File: src/rtl/parking_pkg.sv
// Gate state codes and widths shared by the gate sequencer and the display decoder.
package parking_pkg;

   localparam int unsigned STATE_W = 3;

   typedef logic [STATE_W-1:0] gate_state_t;

   localparam gate_state_t ST_IDLE        = 3'd0;
   localparam gate_state_t ST_ENTRY_OPEN  = 3'd1;
   localparam gate_state_t ST_EXIT_PAY    = 3'd2;
   localparam gate_state_t ST_EXIT_OPEN   = 3'd3;
   localparam gate_state_t ST_FULL_REJECT = 3'd4;

endpackage

File: src/rtl/gate_phase_fsm.sv
// One gate's timed barrier sequence: press edge detect, phase counter and state register.
module gate_phase_fsm
   import parking_pkg::*;
#(
   parameter int unsigned CNT_W     = 12,
   parameter int unsigned IN_TICKS  = 2000,
   parameter int unsigned PAY_TICKS = 2000,
   parameter int unsigned OUT_TICKS = 2000,
   parameter int unsigned REJ_TICKS = 1000
) (
   input  logic        ms,
   input  logic        rst_n,
   input  logic        press,
   input  logic        is_out,
   input  logic        grant,
   output logic        entry_req,
   output logic        exit_done,
   output gate_state_t state,
   output logic        busy
);

   logic             press_q;
   logic             rise;
   logic [CNT_W-1:0] cnt;
   logic [CNT_W-1:0] cnt_nxt;
   gate_state_t      state_nxt;

   assign rise      = press & ~press_q;
   assign entry_req = rise & ~is_out & (state == ST_IDLE);
   assign exit_done = (state == ST_EXIT_OPEN) && (cnt == '0);

   // Next phase and counter; each phase lasts TICKS edges from its load of TICKS-1.
   always_comb begin
      state_nxt = state;
      cnt_nxt   = cnt;
      case (state)
         ST_IDLE: begin
            if (rise) begin
               if (is_out) begin
                  state_nxt = ST_EXIT_PAY;
                  cnt_nxt   = CNT_W'(PAY_TICKS - 1);
               end else if (grant) begin
                  state_nxt = ST_ENTRY_OPEN;
                  cnt_nxt   = CNT_W'(IN_TICKS - 1);
               end else begin
                  state_nxt = ST_FULL_REJECT;
                  cnt_nxt   = CNT_W'(REJ_TICKS - 1);
               end
            end
         end
         ST_ENTRY_OPEN, ST_FULL_REJECT, ST_EXIT_OPEN: begin
            if (cnt == '0) state_nxt = ST_IDLE;
            else           cnt_nxt   = cnt - CNT_W'(1);
         end
         ST_EXIT_PAY: begin
            if (cnt == '0) begin
               state_nxt = ST_EXIT_OPEN;
               cnt_nxt   = CNT_W'(OUT_TICKS - 1);
            end else begin
               cnt_nxt = cnt - CNT_W'(1);
            end
         end
         default: begin
            state_nxt = ST_IDLE;
            cnt_nxt   = '0;
         end
      endcase
   end

   always_ff @(posedge ms or negedge rst_n) begin
      if (!rst_n) begin
         press_q <= 1'b0;
         state   <= ST_IDLE;
         cnt     <= '0;
         busy    <= 1'b0;
      end else begin
         press_q <= press;
         state   <= state_nxt;
         cnt     <= cnt_nxt;
         busy    <= (state_nxt != ST_IDLE);
      end
   end

endmodule

File: src/rtl/parking_gate_sequencer.sv
// Multi-gate barrier sequencer with shared lot occupancy and ascending-index slot grant.
module parking_gate_sequencer
   import parking_pkg::*;
#(
   parameter int unsigned NUM_GATES = 2,
   parameter int unsigned CNT_W     = 12,
   parameter int unsigned IN_TICKS  = 2000,
   parameter int unsigned PAY_TICKS = 2000,
   parameter int unsigned OUT_TICKS = 2000,
   parameter int unsigned REJ_TICKS = 1000,
   parameter int unsigned CAPACITY  = 50,
   parameter int unsigned OCC_W     = 6
) (
   input  logic                         ms,
   input  logic                         rst_n,
   input  logic [NUM_GATES-1:0]         press,
   input  logic [NUM_GATES-1:0]         is_out,
   output logic [STATE_W*NUM_GATES-1:0] state,
   output logic [OCC_W-1:0]             occupancy,
   output logic                         full,
   output logic [NUM_GATES-1:0]         busy
);

   localparam int unsigned SUM_W = OCC_W + 1;

   logic [NUM_GATES-1:0] entry_req;
   logic [NUM_GATES-1:0] exit_done;
   logic [NUM_GATES-1:0] grant;
   logic [SUM_W-1:0]     free;
   logic [SUM_W-1:0]     n_grant;
   logic [SUM_W-1:0]     n_exit;
   logic [SUM_W-1:0]     occ_sum;
   logic [SUM_W-1:0]     occ_nxt;

   for (genvar g = 0; g < NUM_GATES; g++) begin : g_gate
      gate_phase_fsm #(
         .CNT_W     (CNT_W),
         .IN_TICKS  (IN_TICKS),
         .PAY_TICKS (PAY_TICKS),
         .OUT_TICKS (OUT_TICKS),
         .REJ_TICKS (REJ_TICKS)
      ) u_fsm (
         .ms        (ms),
         .rst_n     (rst_n),
         .press     (press[g]),
         .is_out    (is_out[g]),
         .grant     (grant[g]),
         .entry_req (entry_req[g]),
         .exit_done (exit_done[g]),
         .state     (state[STATE_W*g +: STATE_W]),
         .busy      (busy[g])
      );
   end

   // Grants and exits both judged against the pre-update count, so a full lot rejects
   // an entry even when an exit completes on the same edge.
   always_comb begin
      grant   = '0;
      n_grant = '0;
      n_exit  = '0;
      free    = SUM_W'(CAPACITY) - {1'b0, occupancy};
      for (int g = 0; g < NUM_GATES; g++) begin
         if (entry_req[g] && (n_grant < free)) begin
            grant[g] = 1'b1;
            n_grant  = n_grant + SUM_W'(1);
         end
         if (exit_done[g]) n_exit = n_exit + SUM_W'(1);
      end
      occ_sum = {1'b0, occupancy} + n_grant;
      occ_nxt = (occ_sum < n_exit) ? '0 : occ_sum - n_exit;
   end

   always_ff @(posedge ms or negedge rst_n) begin
      if (!rst_n) begin
         occupancy <= '0;
         full      <= 1'b0;
      end else begin
         occupancy <= occ_nxt[OCC_W-1:0];
         full      <= (occ_nxt == SUM_W'(CAPACITY));
      end
   end

endmodule

File: config.mk
export PLATFORM = ihp-sg13g2
export DESIGN_NAME = parking_gate_sequencer
export DESIGN_NICKNAME = d
export VERILOG_FILES = /design/src/rtl/parking_pkg.sv /design/src/rtl/gate_phase_fsm.sv /design/src/rtl/parking_gate_sequencer.sv
export SDC_FILE = /design/constraint.sdc
export NUM_CORES = 1
export LEC_CHECK = 0
export ABC_CLOCK_PERIOD_IN_PS = 2000
export BUFFER_PORTS_ARGS = -buffer_cell sg13g2_buf_2
export CORE_ASPECT_RATIO = 1.1
export CORE_MARGIN = 25
export CORE_UTILIZATION = 45
export DETAILED_ROUTE_END_ITERATION = 7
export GPL_ROUTABILITY_DRIVEN = 1
export HOLD_SLACK_MARGIN = 0.15
export PLACE_DENSITY_LB_ADDON = 0.2
export SLEW_MARGIN = 20
export SYNTH_ARGS = -nofsm -noshare
export SYNTH_HDL_FRONTEND = slang
export SYNTH_SLANG_ARGS = --single-unit
export TNS_END_PERCENT = 5
File: constraint.sdc
create_clock -name ms -period 2 [get_ports ms]
set_clock_uncertainty 0.15 [all_clocks]
set_input_delay 0.1 -clock ms [delete_from_list [all_inputs] [get_ports ms]]
set_output_delay 0.1 -clock ms [all_outputs]
set_load 0.05 [all_outputs]
==> run_results.csv, run 1 <==
group,metric,value,unit
synthesis,synth_top_area_cell,"dfrbpq_1",
worst_setup_path,critPathRequiredTime,1.97,ns
routing,post-route-drc-count,0,
global_routing,grt_util_all_layers,5.48,%
place,routabilityCongestion,0.451,
global_routing,grt_max_degree,9,
timing,final_hold_viol_count,0,
layout,diodes,0,
floorplanning,start_util,47.3,%
clock_tree,cts_buffer_depth,2,
routing,drtIter0Drc,194,
routing,drtPass1Iterations,4,
floorplanning,dieArea,24200,sq um
timing,tightest_slew,0.363,ns
synthesis,synth.top_cells.by_count,"o21ai_1 (60), dfrbpq_1 (41), a21oi_1 (36)",
global_routing,grt_pass1_wl,15300,um
worst_setup_path,reg2regPathDepth,9,
place,io_buffers,20,
power,p_total,2.66,mW
timing,fmax,0.515,GHz
layout,fillers,625,
global_routing,grt_remaining_overflow,0,
clock_tree,clock_latency,0.23,ns
place,post-dp-hpwl,7230,um
global_routing,antenna_found_initial,0,
worst_setup_path,r2r_end,"full$_DFF_PN0_",
clock_tree,cts_tree,"done",
worst_setup_path,worstPathMaxFanout,6,
layout,fin_nets,424,
timing,drv_fanout,0,
worst_setup_path,crit_end,"full$_DFF_PN0_",
floorplanning,tap-cell-count,0,
layout,drive_above_1_share,9.22,%
synthesis,syn_area,5000,sq um
job,maxCapViolCount,0,
synthesis,yosysWarningCount,1,
clock_tree,cts_made_buffers,9,
floorplanning,rows,28,
floorplanning,core_area,10600,sq um
place,dp.cells,398,
floorplanning,die_x,151,um
synthesis,synth.distinct_cells,34,
timing,tns,0,ns
layout,area_delta_synth_final,11.2,%
synthesis,synth_top_flop_cell,"dfrbpq_1",
worst_setup_path,worst-setup-path-type,"primary input to flip-flop",
power,powerDensity,479,nW/um^2
clock_tree,cts.clk_slew.worst_paths,0.05,ns
synthesis,yosysMostFrequentCell,"o21ai_1",
worst_setup_path,critPathArrivalTime,1.91,ns
synthesis,syn_area_per_cell,14.0,sq um
worst_setup_path,cp-end-kind,"flip-flop",
synthesis,synthCells,357,
floorplanning,num_io_pins,21,
timing,setup_viol,0,
timing,grt_setup_unrepaired,"true",
routing,ant_nets,0,
routing,drt_wl_total,9320,um
worst_setup_path,ff2ff_setup_slack,0.18,ns
timing,post-route-min-period,1.94,ns
power,vdd_ir_drop_max,3.57,mV
floorplanning,die_height,161,um
timing,drv_slew,0,
worst_setup_path,rr_startpoint,"g_gate[0].u_fsm.cnt[0]$_DFFE_PN0P_",
synthesis,synthTopCellsByArea,"dfrbpq_1 (40%), o21ai_1 (11%), a21oi_1 (6.5%)",
routing,wl_per_cell,22.0,um
layout,final_cells,423,
worst_setup_path,startpoint,"press[1]",
synthesis,ys_seq_area_share,40.2,%
routing,vias,2709,
status,status,"complete, no violations",
clock_tree,htreeDepth,3,
routing,via_per_inst,6.40,
worst_setup_path,critPathLaunchType,"primary input",
clock_tree,cts_sinks,41,
synthesis,synth_seq_cells,41,
synthesis,yosysTopAreaCellShare,40.2,%
power,p_leak,335,nW
synthesis,syn_nets,363,
min_path,hp-class,"flip-flop to flip-flop",
clock_tree,cts-root-buf,"buf_4",
timing,fin_crit_sh,97.1,%
global_routing,grt_pass1_vias,2599,
timing,timing.slew.headroom,85.5,%
## critical path, stage by stage
cell and delay [ns]:
dlygate4sd3_1 0.35, buf_2 0.08, nor2b_1 0.19, nand3b_1 0.22
a221oi_1 0.26, o21ai_1 0.09, buf_2 0.11, buf_1 0.07
and2_2 0.09, a221oi_1 0.17, and4_1 0.17
## metrics by stage
stage                     setup slack (ns)  util [%]  area (sq um)  hold WS (ns)
after floorplan                     0.0383         -          5000       -0.0178
after global routing               -0.0421      52.6          5560         0.184
after global placement               0.125      49.8          5260        0.0473
final                               0.0573      52.6          5560         0.161
after detailed placement            0.0376      49.8          5260        0.0512
after CTS                          0.00434      52.3          5530         0.161
## what timing repair did
item / in CTS / in global routing
hold buffers: 6 / 0
endpoints found under the setup margin: 1 / 4
hold endpoints to repair: 16 / 0
gates resized for setup: 0 / 2
pin swaps: 1 / 1
setup buffers: 0 / 3
## kinds of logic after synthesis
family / share of synthesized area, %
buffers and inverters: 6.82
xor gates and xnor gates: 2.32
and+or+nand+nor: 26.6
AOI/OAI and AO/OA: 23.3
DFF: 40.2
muxes: 0.726
## worst min-delay path by stage
stage / from / endpoint / slack, ns / cells after the start
after floorplan: press[0] / g_gate[0].u_fsm.press_q$_DFF_PN0_ / -0.02 / 0
after global placement: press[0] / g_gate[0].u_fsm.press_q$_DFF_PN0_ / 0.05 / 1
after detailed placement: press[0] / g_gate[0].u_fsm.press_q$_DFF_PN0_ / 0.05 / 1
after CTS: g_gate[1].u_fsm.cnt[10]$_DFFE_PN0P_ / g_gate[1].u_fsm.cnt[10]$_DFFE_PN0P_ / 0.16 / 2
after global routing: g_gate[0].u_fsm.cnt[7]$_DFFE_PN0P_ / g_gate[0].u_fsm.cnt[7]$_DFFE_PN0P_ / 0.18 / 2
final: g_gate[0].u_fsm.cnt[3]$_DFFE_PN0P_ / g_gate[0].u_fsm.cnt[3]$_DFFE_PN0P_ / 0.16 / 2
## placed cells by master, fill, tap and decap left out, drive strengths merged
master | synthesis | routed
nor4 | 9 | 9
a21oi | 36 | 36
xnor2 | 6 | 6
a22oi | 10 | 10
o21ai | 60 | 60
nand2b | 10 | 10
and2 | 9 | 9
or2 | 11 | 11
nor2b | 11 | 11
dlygate4sd3 | 0 | 6
inv | 24 | 31
nor3 | 15 | 15
or4 | 5 | 5
nor2 | 31 | 31
dfrbpq | 41 | 41
nand3b | 3 | 3
xor2 | 2 | 2
a21o | 9 | 9
or3 | 2 | 2
and3 | 4 | 4
nand3 | 8 | 8
nand4 | 4 | 4
mux2 | 2 | 2
and4 | 1 | 1
nand2 | 20 | 20
buf | 19 | 72
a221oi | 5 | 5
## metal layers
metal,up-vias,track usage (%),wire [um]
Metal1,1416,-,-
Metal2,1218,14.1,4890
Metal4,0,0.0372,468
Metal5,-,0,0
Metal3,75,8.32,3960
## flip-flops by register name (all words and copies together), names as in the netlist
name,flops
g_gate.u_fsm.cnt,24
g_gate.u_fsm.state,6
occupancy,6
g_gate.u_fsm.busy,2
g_gate.u_fsm.press_q,2
full,1
## final cells by class
type	instances	area [sq um]	share of cell area [%]
Multi-Input combinational cell	273	2660	47.8
Sequential cell	41	2010	36.1
Timing Repair Buffer	69	597	10.7
Clock buffer	9	131	2.35
Inverter	24	131	2.35
Clock inverter	7	38.1	0.685
## power by group
group	internal (mW)	switching (mW)
logic	0.275	0.405
registers	1.45	0.161
clock network	0.176	0.196
total	1.90	0.762
(Power assumes the default switching activity.)
==> inputs of run 2 (changes only) <==
--- a/config.mk
+++ b/config.mk
@@ -7,6 +7,8 @@
 export LEC_CHECK = 0
 export ABC_CLOCK_PERIOD_IN_PS = 2000
 export BUFFER_PORTS_ARGS = -buffer_cell sg13g2_buf_2
+export CELL_PAD_IN_SITES_DETAIL_PLACEMENT = 0
+export CELL_PAD_IN_SITES_GLOBAL_PLACEMENT = 1
 export CORE_ASPECT_RATIO = 1.1
 export CORE_MARGIN = 25
 export CORE_UTILIZATION = 45
@@ -14,6 +16,7 @@
 export GPL_ROUTABILITY_DRIVEN = 1
 export HOLD_SLACK_MARGIN = 0.15
 export PLACE_DENSITY_LB_ADDON = 0.2
+export SKIP_CTS_REPAIR_TIMING = 1
 export SLEW_MARGIN = 20
 export SYNTH_ARGS = -nofsm -noshare
 export SYNTH_HDL_FRONTEND = slang
==> run 2 against run 1 <==
Cell count increased by 0.95%. Flip-flop and latch count unchanged. Final area increased by 1.6%. Global-route usage increased by 0.16 points. Sequential share of layout area decreased by 0.57 points. Via count increased by 0.66%. Non-clock buffer count increased by 4. Maximum frequency increased by 3.8%. Power increased by 0.50%. Register-to-register slack got worse by 0.05 ns. Die area unchanged. Largest cell class unchanged.
==> run_results.csv, run 2 (synthesized netlist as in run 1, its figures left out) <==
group,metric,value,unit
status,status,"complete, no violations",
layout,stdcell_area,5650,sq um
floorplanning,dieArea,24200,sq um
power,vdd_ir_drop_max,3.28,mV
place,io_buffers,20,
timing,post-route-min-period,1.87,ns
power,powerDensity,474,nW/um^2
layout,largestRegisters,"g_gate.u_fsm.cnt: 24 flops, g_gate.u_fsm.state: 6 flops, occupancy: 6 flops",
routing,drt_wl_total,9790,um
layout,largest_register,"g_gate.u_fsm.cnt",
layout,diodes,0,
global_routing,grt_max_degree,9,
min_path,hp-class,"flip-flop to flip-flop",
routing,drtIter0Drc,183,
layout,fin_nets,428,
timing,setup_viol,0,
timing,fmax,0.534,GHz
power,seqPwrFrac,60.4,%
power,clkPwrFrac,14.0,%
clock_tree,cts_tree,"done",
layout,layout_commonest_cell,"o21ai_1",
clock_tree,cts_buffer_depth,2,
worst_setup_path,critPathLaunchType,"flip-flop",
worst_setup_path,critical_path.max_stage_delay,0.28,ns
clock_tree,cts_made_buffers,9,
global_routing,grt_util_all_layers,5.64,%
worst_setup_path,path_cells,"or4_1, or2_1, nor3_2, nor2_2, o21ai_1, buf_2, nor2_1, a221oi_1, and4_1",
routing,post-route-drc-count,0,
timing,grt_setup_unrepaired,"true",
global_routing,grt_pass1_vias,2645,
power,switchingPower,0.775,mW
power,p_leak,329,nW
worst_setup_path,critPathTopFamily,"simple AND/OR/NAND/NOR gates",
worst_setup_path,critPathArrivalTime,1.83,ns
clock_tree,htreeDepth,3,
clock_tree,cts_sinks,41,
layout,mostFrequentLayoutCells,"o21ai_1 (60), dfrbpq_1 (41), buf_1 (38)",
routing,wl_per_cell,22.9,um
power,power.internal,1.90,mW
floorplanning,num_io_pins,21,
place,routabilityCongestion,0.442,
power,swShare,29.0,%
worst_setup_path,worstPathMaxFanout,6,
floorplanning,tap-cell-count,0,
global_routing,grt_remaining_overflow,0,
clock_tree,cts.clk_slew.worst_paths,0.05,ns
routing,ant_nets,0,
power,p_total,2.68,mW
power,pwr-share-comb,25.6,%
worst_setup_path,worst-setup-path-type,"flip-flop to flip-flop",
layout,drive_above_1_share,10.1,%
layout,area_delta_synth_final,13.0,%
floorplanning,die_x,151,um
timing,timing.slew.headroom,84.6,%
floorplanning,start_util,47.3,%
job,maxCapViolCount,0,
clock_tree,cts-root-buf,"buf_4",
routing,drtPass1Iterations,4,
place,post-dp-hpwl,7600,um
routing,via_per_inst,6.39,
layout,regArea,2010,sq um
timing,tightest_slew,0.386,ns
floorplanning,core_area,10600,sq um
timing,final_hold_viol_count,0,
worst_setup_path,critPathRequiredTime,1.96,ns
worst_setup_path,cp-end-kind,"flip-flop",
layout,largest_reg_flops,24,
worst_setup_path,crit_slowest_cell,"or4_1",
timing,fin_crit_sh,93.6,%
worst_setup_path,cp.buffers_inverters,1,
place,place_area,5310,sq um
timing,drv_fanout,0,
floorplanning,die_height,161,um
timing,drv_slew,0,
global_routing,antenna_found_initial,0,
routing,vias,2727,
global_routing,grt_pass1_wl,15700,um
layout,fillers,632,
floorplanning,rows,28,
layout,multi_input_comb_area,2670,sq um
clock_tree,clock_latency,0.23,ns
## run 2: path summary, 6_finish.rpt
| path | slack [ns] | end | start | cells after the start |
|---|---|---|---|---|
| max | 0.13 | full$_DFF_PN0_ | g_gate[0].u_fsm.cnt[0]$_DFFE_PN0P_ | 9 |
| min | 0.14 | g_gate[0].u_fsm.cnt[11]$_DFFE_PN0P_ | g_gate[0].u_fsm.cnt[11]$_DFFE_PN0P_ | 2 |
| max reg2reg | 0.13 | full$_DFF_PN0_ | g_gate[0].u_fsm.cnt[0]$_DFFE_PN0P_ | 9 |
| min reg2reg | 0.14 | g_gate[0].u_fsm.cnt[11]$_DFFE_PN0P_ | g_gate[0].u_fsm.cnt[11]$_DFFE_PN0P_ | 2 |
| max in group asynchronous | 0.91 | g_gate[1].u_fsm.cnt[9]$_DFFE_PN0P_ | rst_n | 4 |
| min in group asynchronous | 0.29 | g_gate[0].u_fsm.cnt[9]$_DFFE_PN0P_ | rst_n | 2 |
## run 2: power by group through the flow
stage	clock (mW)	sequential [mW]	combinational, mW
floorplan	0	1.66	0.471
global placement	0	1.62	0.667
detailed placement	0	1.63	0.669
CTS	0.387	1.62	0.672
global route	0.420	1.64	0.765
finish	0.375	1.62	0.685
## run 2: cell type report
class | instances | share of cell area (%)
Sequential cell | 41 | 35.5
Multi-Input combinational cell | 273 | 47.2
Clock inverter | 7 | 0.674
Clock buffer | 9 | 2.31
Inverter | 24 | 2.31
Timing Repair Buffer | 73 | 12.0
## run 2: routing by layer
layer,wire length (um),share of wire (%),track usage [%],up-vias
Metal5,0,0,0,-
Metal4,237,2.4,0,0
Metal3,4000,41,8.39,50
Metal2,5550,57,14.8,1247
Metal1,-,-,-,1430
## run 2: through the flow
step / setup slack (ns) / util, % / TNS [ns] / hold slack (ns) / cells
after floorplan: 0.0383 / - / 0 / -0.0178 / 357
after global placement: 0.0602 / 50.2 / 0 / 0.0472 / 400
after detailed placement: -0.0520 / 50.2 / -0.106 / 0.0489 / 400
after CTS: -0.0707 / 51.8 / -0.165 / -0.200 / 416
after global routing: -0.0296 / 53.5 / -0.0296 / 0.166 / 427
final: 0.128 / 53.5 / 0 / 0.141 / 427
## run 2: worst min-delay path, delay by kind of cell (launching register included)
kind                   cells  cell delay [ns]
buffers and inverters      1             0.03
DFF                        1             0.19
AOI/OAI and AO/OA          1             0.05
